$ cat src/rtl/vram_write_arbiter.sv
// Round-robin arbiter sharing the VGAGenerator VRAM write port between the
// FFT sample writer (req0) and the overlay writer (req1), gated by vertical blank.
module vram_write_arbiter #(
    parameter int unsigned ADDR_W    = 10,
    parameter int unsigned DATA_W    = 16,
    parameter int unsigned MAX_BURST = 4,
    parameter int unsigned CNT_W     = 16
) (
    input  logic              clock,
    input  logic              reset_n,
    input  logic              vblank,
    input  logic              req0_valid,
    input  logic [ADDR_W-1:0] req0_addr,
    input  logic [DATA_W-1:0] req0_data,
    output logic              req0_ready,
    input  logic              req1_valid,
    input  logic [ADDR_W-1:0] req1_addr,
    input  logic [DATA_W-1:0] req1_data,
    output logic              req1_ready,
    output logic              vram_we,
    output logic [ADDR_W-1:0] vram_addr,
    output logic [DATA_W-1:0] vram_data,
    output logic              busy,
    output logic [CNT_W-1:0]  frame_writes
);

    localparam int unsigned      BURST_W   = 4;
    localparam logic [BURST_W-1:0] BURST_LIM = BURST_W'(MAX_BURST);
    localparam logic [BURST_W-1:0] BURST_SAT = '1;
    localparam logic [CNT_W-1:0]   CNT_SAT   = '1;

    typedef enum logic {
        CLOSED = 1'b0,
        OPEN   = 1'b1
    } state_t;

    state_t               state;
    state_t               state_nx;
    logic                 vb_q;
    logic                 last_grant;
    logic [BURST_W-1:0]   burst_cnt;
    logic [CNT_W-1:0]     wr_cnt;
    logic [CNT_W-1:0]     wr_cnt_inc;
    logic                 grant0;
    logic                 grant1;
    logic                 pick1;
    logic                 fire;
    logic                 winner;
    logic                 closing;

    // State register
    always_ff @(posedge clock or negedge reset_n) begin
        if (!reset_n) begin
            state <= CLOSED;
        end else begin
            state <= state_nx;
        end
    end

    // Window transitions and grant selection; burst_cnt==0 marks a fresh
    // window, where a tie goes to the requester opposite last_grant.
    always_comb begin
        state_nx = state;
        grant0   = 1'b0;
        grant1   = 1'b0;
        pick1    = 1'b0;
        case (state)
            CLOSED:  if (vb_q)  state_nx = OPEN;
            OPEN:    if (!vb_q) state_nx = CLOSED;
            default: state_nx = CLOSED;
        endcase
        if (state == OPEN) begin
            if (req0_valid && req1_valid) begin
                if ((burst_cnt != '0) && (burst_cnt < BURST_LIM)) begin
                    pick1 = last_grant;
                end else begin
                    pick1 = ~last_grant;
                end
                grant1 = pick1;
                grant0 = ~pick1;
            end else begin
                grant0 = req0_valid;
                grant1 = req1_valid;
            end
        end
    end

    assign req0_ready = grant0;
    assign req1_ready = grant1;
    assign busy       = (state == OPEN);
    assign fire       = grant0 | grant1;
    assign winner     = grant1;
    assign closing    = (state == OPEN) && !vb_q;
    assign wr_cnt_inc = (wr_cnt == CNT_SAT) ? wr_cnt : wr_cnt + CNT_W'(1);

    // Datapath: write strobe, burst tracking and per-window write count
    always_ff @(posedge clock or negedge reset_n) begin
        if (!reset_n) begin
            vb_q         <= 1'b0;
            vram_we      <= 1'b0;
            vram_addr    <= '0;
            vram_data    <= '0;
            last_grant   <= 1'b1;
            burst_cnt    <= '0;
            wr_cnt       <= '0;
            frame_writes <= '0;
        end else begin
            vb_q    <= vblank;
            vram_we <= fire;
            if (fire) begin
                vram_addr <= winner ? req1_addr : req0_addr;
                vram_data <= winner ? req1_data : req0_data;
                wr_cnt    <= wr_cnt_inc;
                if (winner == last_grant) begin
                    burst_cnt <= (burst_cnt == BURST_SAT) ? burst_cnt
                                                          : burst_cnt + BURST_W'(1);
                end else begin
                    last_grant <= winner;
                    burst_cnt  <= BURST_W'(1);
                end
            end
            if (closing) begin
                frame_writes <= fire ? wr_cnt_inc : wr_cnt;
                wr_cnt       <= '0;
                burst_cnt    <= '0;
            end
        end
    end

endmodule

$ cat config.mk
export PLATFORM = asap7
export DESIGN_NAME = vram_write_arbiter
export DESIGN_NICKNAME = d
export VERILOG_FILES = /design/src/rtl/vram_write_arbiter.sv
export SDC_FILE = /design/constraint.sdc
export NUM_CORES = 1
export LEC_CHECK = 0
export BUFFER_PORTS_ARGS = -buffer_cell BUFx2_ASAP7_75t_R
export CORE_MARGIN = 2
export CORE_UTILIZATION = 51
export CORNER = WC
export CTS_CLUSTER_DIAMETER = 30
export DETAILED_ROUTE_END_ITERATION = 10
export PLACE_DENSITY = 0.83
export SYNTH_ARGS = -nofsm -noshare
export SYNTH_HDL_FRONTEND = slang
export SYNTH_SLANG_ARGS = --single-unit
$ cat constraint.sdc
# times in ps, capacitances in fF
create_clock -name clock -period 690 [get_ports clock]
set_input_delay 34.5 -clock clock [delete_from_list [all_inputs] [get_ports clock]]
set_output_delay 34.5 -clock clock [all_outputs]
set_load 2 [all_outputs]
[Word-level counts from Yosys, hierarchy flattened]
Cells that the tools add are included.
Word-level totals
  register bits after elaboration: 66
  input bits: 57
  output and inout bits: 46
  word-level logic and storage cells: 45
Cells by class
  add/sub/neg operators: 2
  order comparisons: 1
  equal/unequal tests: 4
  multiplexer cells: 17
  bitwise gates (word level): 4
  reduce and logical (&&, ||, !) cells: 8
Operator list (count)
  $mux 16: 4
  $add 16x1->16 const B: 1
  $eq 16x16->1 const B: 1
  $mux 4: 4
  $mux 10: 1
  $mux 1: 8
  $add 4x1->4 const B: 1
  $eq 4x4->1 const B: 1
  $lt 4x3->1 const B: 1
  $reduce_and 2->1: 2
  $reduce_bool 4->1: 1
  $logic_and 1x1->1: 3
  $ne 3x3->1 const B: 1
  $not 1->1: 3
  $reduce_bool 2->1: 1
  $eq 1x1->1: 1
  $logic_not 1->1: 1
  $or 1x1->1: 1

[Depth between registers and ports, before layout]
  depth in word-level cells: 11
  depth in mapped cells: 10
  mapped depth without buffers: 7

[Worst setup path before layout]
OpenSTA, ideal clock, no wires.
  path kind: reg-to-reg
  start: register wr_cnt[5]
  end: register frame_writes[14]
  setup time: 39.3 ps
  arrival time: 429.4 ps
  required time: 650.7 ps
  slack: 221.3 ps
  cell stages (with the launch flop): 7
  buffers on the path: 1
  period minus slack after synthesis: 468.7 ps
  cell sequence: DFFASRHQNx1 OR5x1 OR4x1 BUFx6f OR5x1 XNOR2x1 AOI22x1
On the way
  longest elaborated chain between the ends: 3
  elaborated cells between the ends (all ways): 4
  classes of those cells: 1 x add/sub; 1 x eq/ne; 2 x mux
Ends and longest elaborated chain
  from (decl): RTL line 42  | logic [CNT_W-1:0] wr_cnt;
  from (signal assigned): RTL line 113  | wr_cnt <= wr_cnt_inc;
  $add 16x1->16 or $eq 16x16->1 (tied branches): RTL line 94  | assign wr_cnt_inc = (wr_cnt == CNT_SAT) ? wr_cnt : wr_cnt + CNT_W'(1);
  $mux 16 *: RTL line 94
  $mux 16 *: RTL line 123  | frame_writes <= fire ? wr_cnt_inc : wr_cnt;
  to (signal assigned): RTL line 123
  to (decl): RTL line 24  | output logic [CNT_W-1:0] frame_writes
Every way passes the cells marked *; elsewhere a longest branch is shown, timed or not.
A chain may end at the register's enable or synchronous reset.

[Worst setup path in the final report]
  start: register burst_cnt[0]
  end: output req1_ready
On the way
  longest elaborated chain between the ends: 7
  elaborated cells between the ends (all ways): 8
  classes of those cells: 1 x order compare; 5 x mux; 2 x reduce/logical
Ends and longest elaborated chain
  from (decl): RTL line 41  | logic [BURST_W-1:0] burst_cnt;
  from (signal assigned): RTL line 115  | burst_cnt <= (burst_cnt == BURST_SAT) ? burst_cnt
  $lt 4x3->1 or $reduce_bool 4->1 (tied branches): RTL line 74  | if ((burst_cnt != '0) && (burst_cnt < BURST_LIM)) begin
  $logic_and 1x1->1 *: RTL line 74
  $mux 1 *: RTL line 74
  $mux 1 *: RTL line 73  | if (req0_valid && req1_valid) begin
  $mux 1 *: RTL line 72  | if (state == OPEN) begin
  $mux 1 *: RTL line 73
  $mux 1 *: RTL line 72
  to (decl): RTL line 19  | output logic req1_ready,
Every way passes the cells marked *; elsewhere a longest branch is shown, timed or not. The select of a mux whose other input is x is not followed.

==> impl_results.md <==
- Worst R2R Start: burst_cnt[0]
- Setup Viol. Count Final: 0
- Routed wire length: 1.223 mm
- Critical Path Fanout Max: 28
- R2R depth: 7
- Hold Vio Cnt, Final: 0
- Share of cells above drive strength 1: 48.41%
- Layout Nets: 619
- CP Launch Type: flip-flop
- GP Congestion: 0.5470
- Clock Skew: 9.575 ps
- GRT Overall Usage: 7.572%
- Wire length on M4: 136 um
- Antenna cells: 0
- Reg2Reg Capture Point: vram_addr[4]
- DRC Markers: 0
- Clock power frac: 24.6%
- Max Freq: 1930 MHz
- Insertion delay to the later sink of the worst-skew pair: 96 ps
- Unrepaired setup endpoints after global routing: false
- Post-DP HPWL: 858 um
- Vias: 4123
- Period Utilization, post-route: 75.11%
- Most frequent cells in the layout: 178 x BUFx2, 66 x DFFASRHQNx1, 66 x TIEHIx1
- Die area: 195.2 sq um
- Core area: 96.05 sq um
- Transition time of the tightest slew-check pin: 220.1 ps
- Setup repair bufs after CTS: 0
- Port bufs: 102
- CP endpoint kind: primary output
- Sink Count: 66
- Reg power frac: 42.2%
- Area grow syn2layout: 32.90%
- CP arrival: 484 ps
- Switching fraction of total power: 34.05%
- P_int: 137.1 uW
- DR vias/cell: 6.462
- Average wire per standard cell: 1.917 um
- Most common cell after layout, fill and taps aside: BUFx2
- First-pass GRT wire length: 1.911 mm
- Drt pass-1 iters: 4
- Multi-input logic area: 21.20 sq um
- Number of global-route vias before repair: 3840
- Worst path required time: 656 ps
- Die width: 13.97 um
- Synthesized area: 50.70 sq um
- Routed Antenna Nets: 0
- Setup TNS: 0 ps
- MaxCap Viol Count: 0
- H-tree levels: 3
- Max-slew headroom: 31.23%
- FF+latch area: 25.02 sq um
- Synth Warn #: 1
- FF-to-FF setup slack: 182 ps
- Largest net degree at the start of global routing: 38
- M2 wire length: 402 um
- Register area share after synthesis: 49.35%
- Yosys cell types: 35
- Per-instance average area after synthesis: 0.1491 sq um
- 1st-iter DRT viols: 197
- Psw: 71.12 uW
- Clk buf depth: 2
- TritonCTS buffer count: 9
- Leakage Power: 0.6523 uW
- Die Y: 13.97 um
- DP Area: 61.63 sq um
- Design Power: 208.9 uW
- Minimum clock period: 518.3 ps
- Status: finished clean
- Worst IR Drop VDD: 1.366 mV
- PwrDens: 3100 nW/um^2
- Combinational share of power: 33.1%
- Synth Register Bits: 66
- GRT overflow: 0
- Filler cell count: 487
- Final Max Slew Viols: 0
- CTS tree: done
- Final instance area: 67.37 sq um
- Root Driver: BUFx2
- Routed wl M3: 566 um
- Min-delay worst type: input port to asynchronous set/reset pin
- IO Pins: 103
- Synth Instances: 340
- Core Rows: 36
- Critical path type: flip-flop to primary output
- Starting Density: 52.78%
- Clk slew on worst S/H paths: 49 ps
-- synth_stat cells --
library cell / n / share of area [%]
NOR3x1: 1 / 0.32
NAND2x1: 8 / 1.4
INVx2: 2 / 0.23
DFFASRHQNx1: 66 / 49
AND3x1: 4 / 0.69
AO221x1: 27 / 7.8
AO31x2: 1 / 0.46
BUFx2: 15 / 2.2
BUFx6f: 2 / 0.58
AND2x2: 58 / 10
OA22x2: 1 / 0.29
OR2x2: 2 / 0.35
XNOR2x2: 4 / 1.3
NAND3x1: 1 / 0.32
OAI21x1: 4 / 0.92
XOR2x2: 3 / 0.95
OR5x1: 4 / 0.92
BUFx3: 5 / 0.86
AOI21x1: 9 / 2.1
OR5x2: 2 / 0.52
AND2x4: 1 / 0.29
XNOR2x1: 2 / 0.69
OAI22x1: 2 / 0.58
NOR2x1: 8 / 1.4
AO21x1: 9 / 1.6
INVx1: 55 / 4.7
OR3x1: 11 / 1.9
TIEHIx1: 1 / 0.086
AOI22x1: 6 / 1.7
OR4x1: 7 / 1.4
AOI211x1: 2 / 0.69
INVx4: 1 / 0.17
OA21x2: 10 / 2.0
OA211x2: 4 / 0.92
OR4x2: 2 / 0.46
-- worst max-delay path, stage by stage, from the launching register on --
cell and delay, ps:
DFFASRHQNx1 141, AND2x4 52, OA21x2 38, NOR2x1 21, AO21x1 47, INVx4 39
BUFx2 49
-- registers in the layout, indices dropped and copies added (netlist names) --
| signal | flops |
|---|---|
| frame_writes | 16 |
| vram_data | 16 |
| wr_cnt | 16 |
| vram_addr | 10 |
| burst_cnt | 4 |
| busy | 1 |
| last_grant | 1 |
| vb_q | 1 |
| vram_we | 1 |
-- kinds of logic after synthesis --
group / share of synthesized area (%)
flops: 49.35
buf+inv: 8.743
other cells: 0.08628
simple gates: 19.93
compound gates: 18.98
xor+xnor: 2.905
-- metal layers --
metal  up-vias  track usage (%)  share of wire, %
M7           -                0                 0
M6           0                0                 0
M5           0            4.511               9.6
M2        2184            15.72                33
M1        1513                -                 -
M3         330            14.80                46
M4          96            2.143                11
-- what timing repair did --
item                       4_1_cts  5_1_grt
gates resized for setup          0        0
setup endpoints to repair        0        0
hold buffers                    60        1
hold endpoints to repair        76        1
-- stage by stage --
step           instances  worst slack [ps]  util (%)  hold WS (ps)
3_3_place_gp         562             210.1     64.16         41.34
3_5_place_dp         562             203.2     64.16         41.83
4_1_cts              637             169.1     70.07         3.797
2_1_floorplan        405             221.3         -        -8.342
5_1_grt              638             145.8     70.14        0.7099
6_report             638             171.7     70.14         7.515
-- worst max path at each step --
stage | from | end | slack [ps] | depth (start not counted)
CTS | burst_cnt[0] | req1_ready | 169 | 6
finish | burst_cnt[0] | req1_ready | 172 | 6
detailed placement | wr_cnt[5] | frame_writes[14] | 203 | 5
global route | burst_cnt[0] | req1_ready | 146 | 6
global placement | wr_cnt[5] | frame_writes[14] | 210 | 5
floorplan | wr_cnt[5] | frame_writes[14] | 221 | 6
-- cell type report --
class | instances | area share [%]
flip-flops and latches | 66 | 37.13
clock inverters | 2 | 0.2164
well taps | 72 | 3.116
tie cells | 66 | 4.285
multi-input cells | 193 | 31.47
repair buffers | 168 | 18.20
inverters | 58 | 3.874
clock buffers | 13 | 1.710
-- power groups by stage --
stage          Sequential (uW)  Clock, uW  Combinational, uW
2_1_floorplan             88.6          0               41.9
3_3_place_gp              90.0          0               58.9
3_5_place_dp              90.2          0               59.8
4_1_cts                   88.2       51.5               69.1
5_1_grt                   88.8       54.4               73.3
6_report                  88.2       51.5               69.2
No activity file was read; power rests on OpenSTA's default activity.
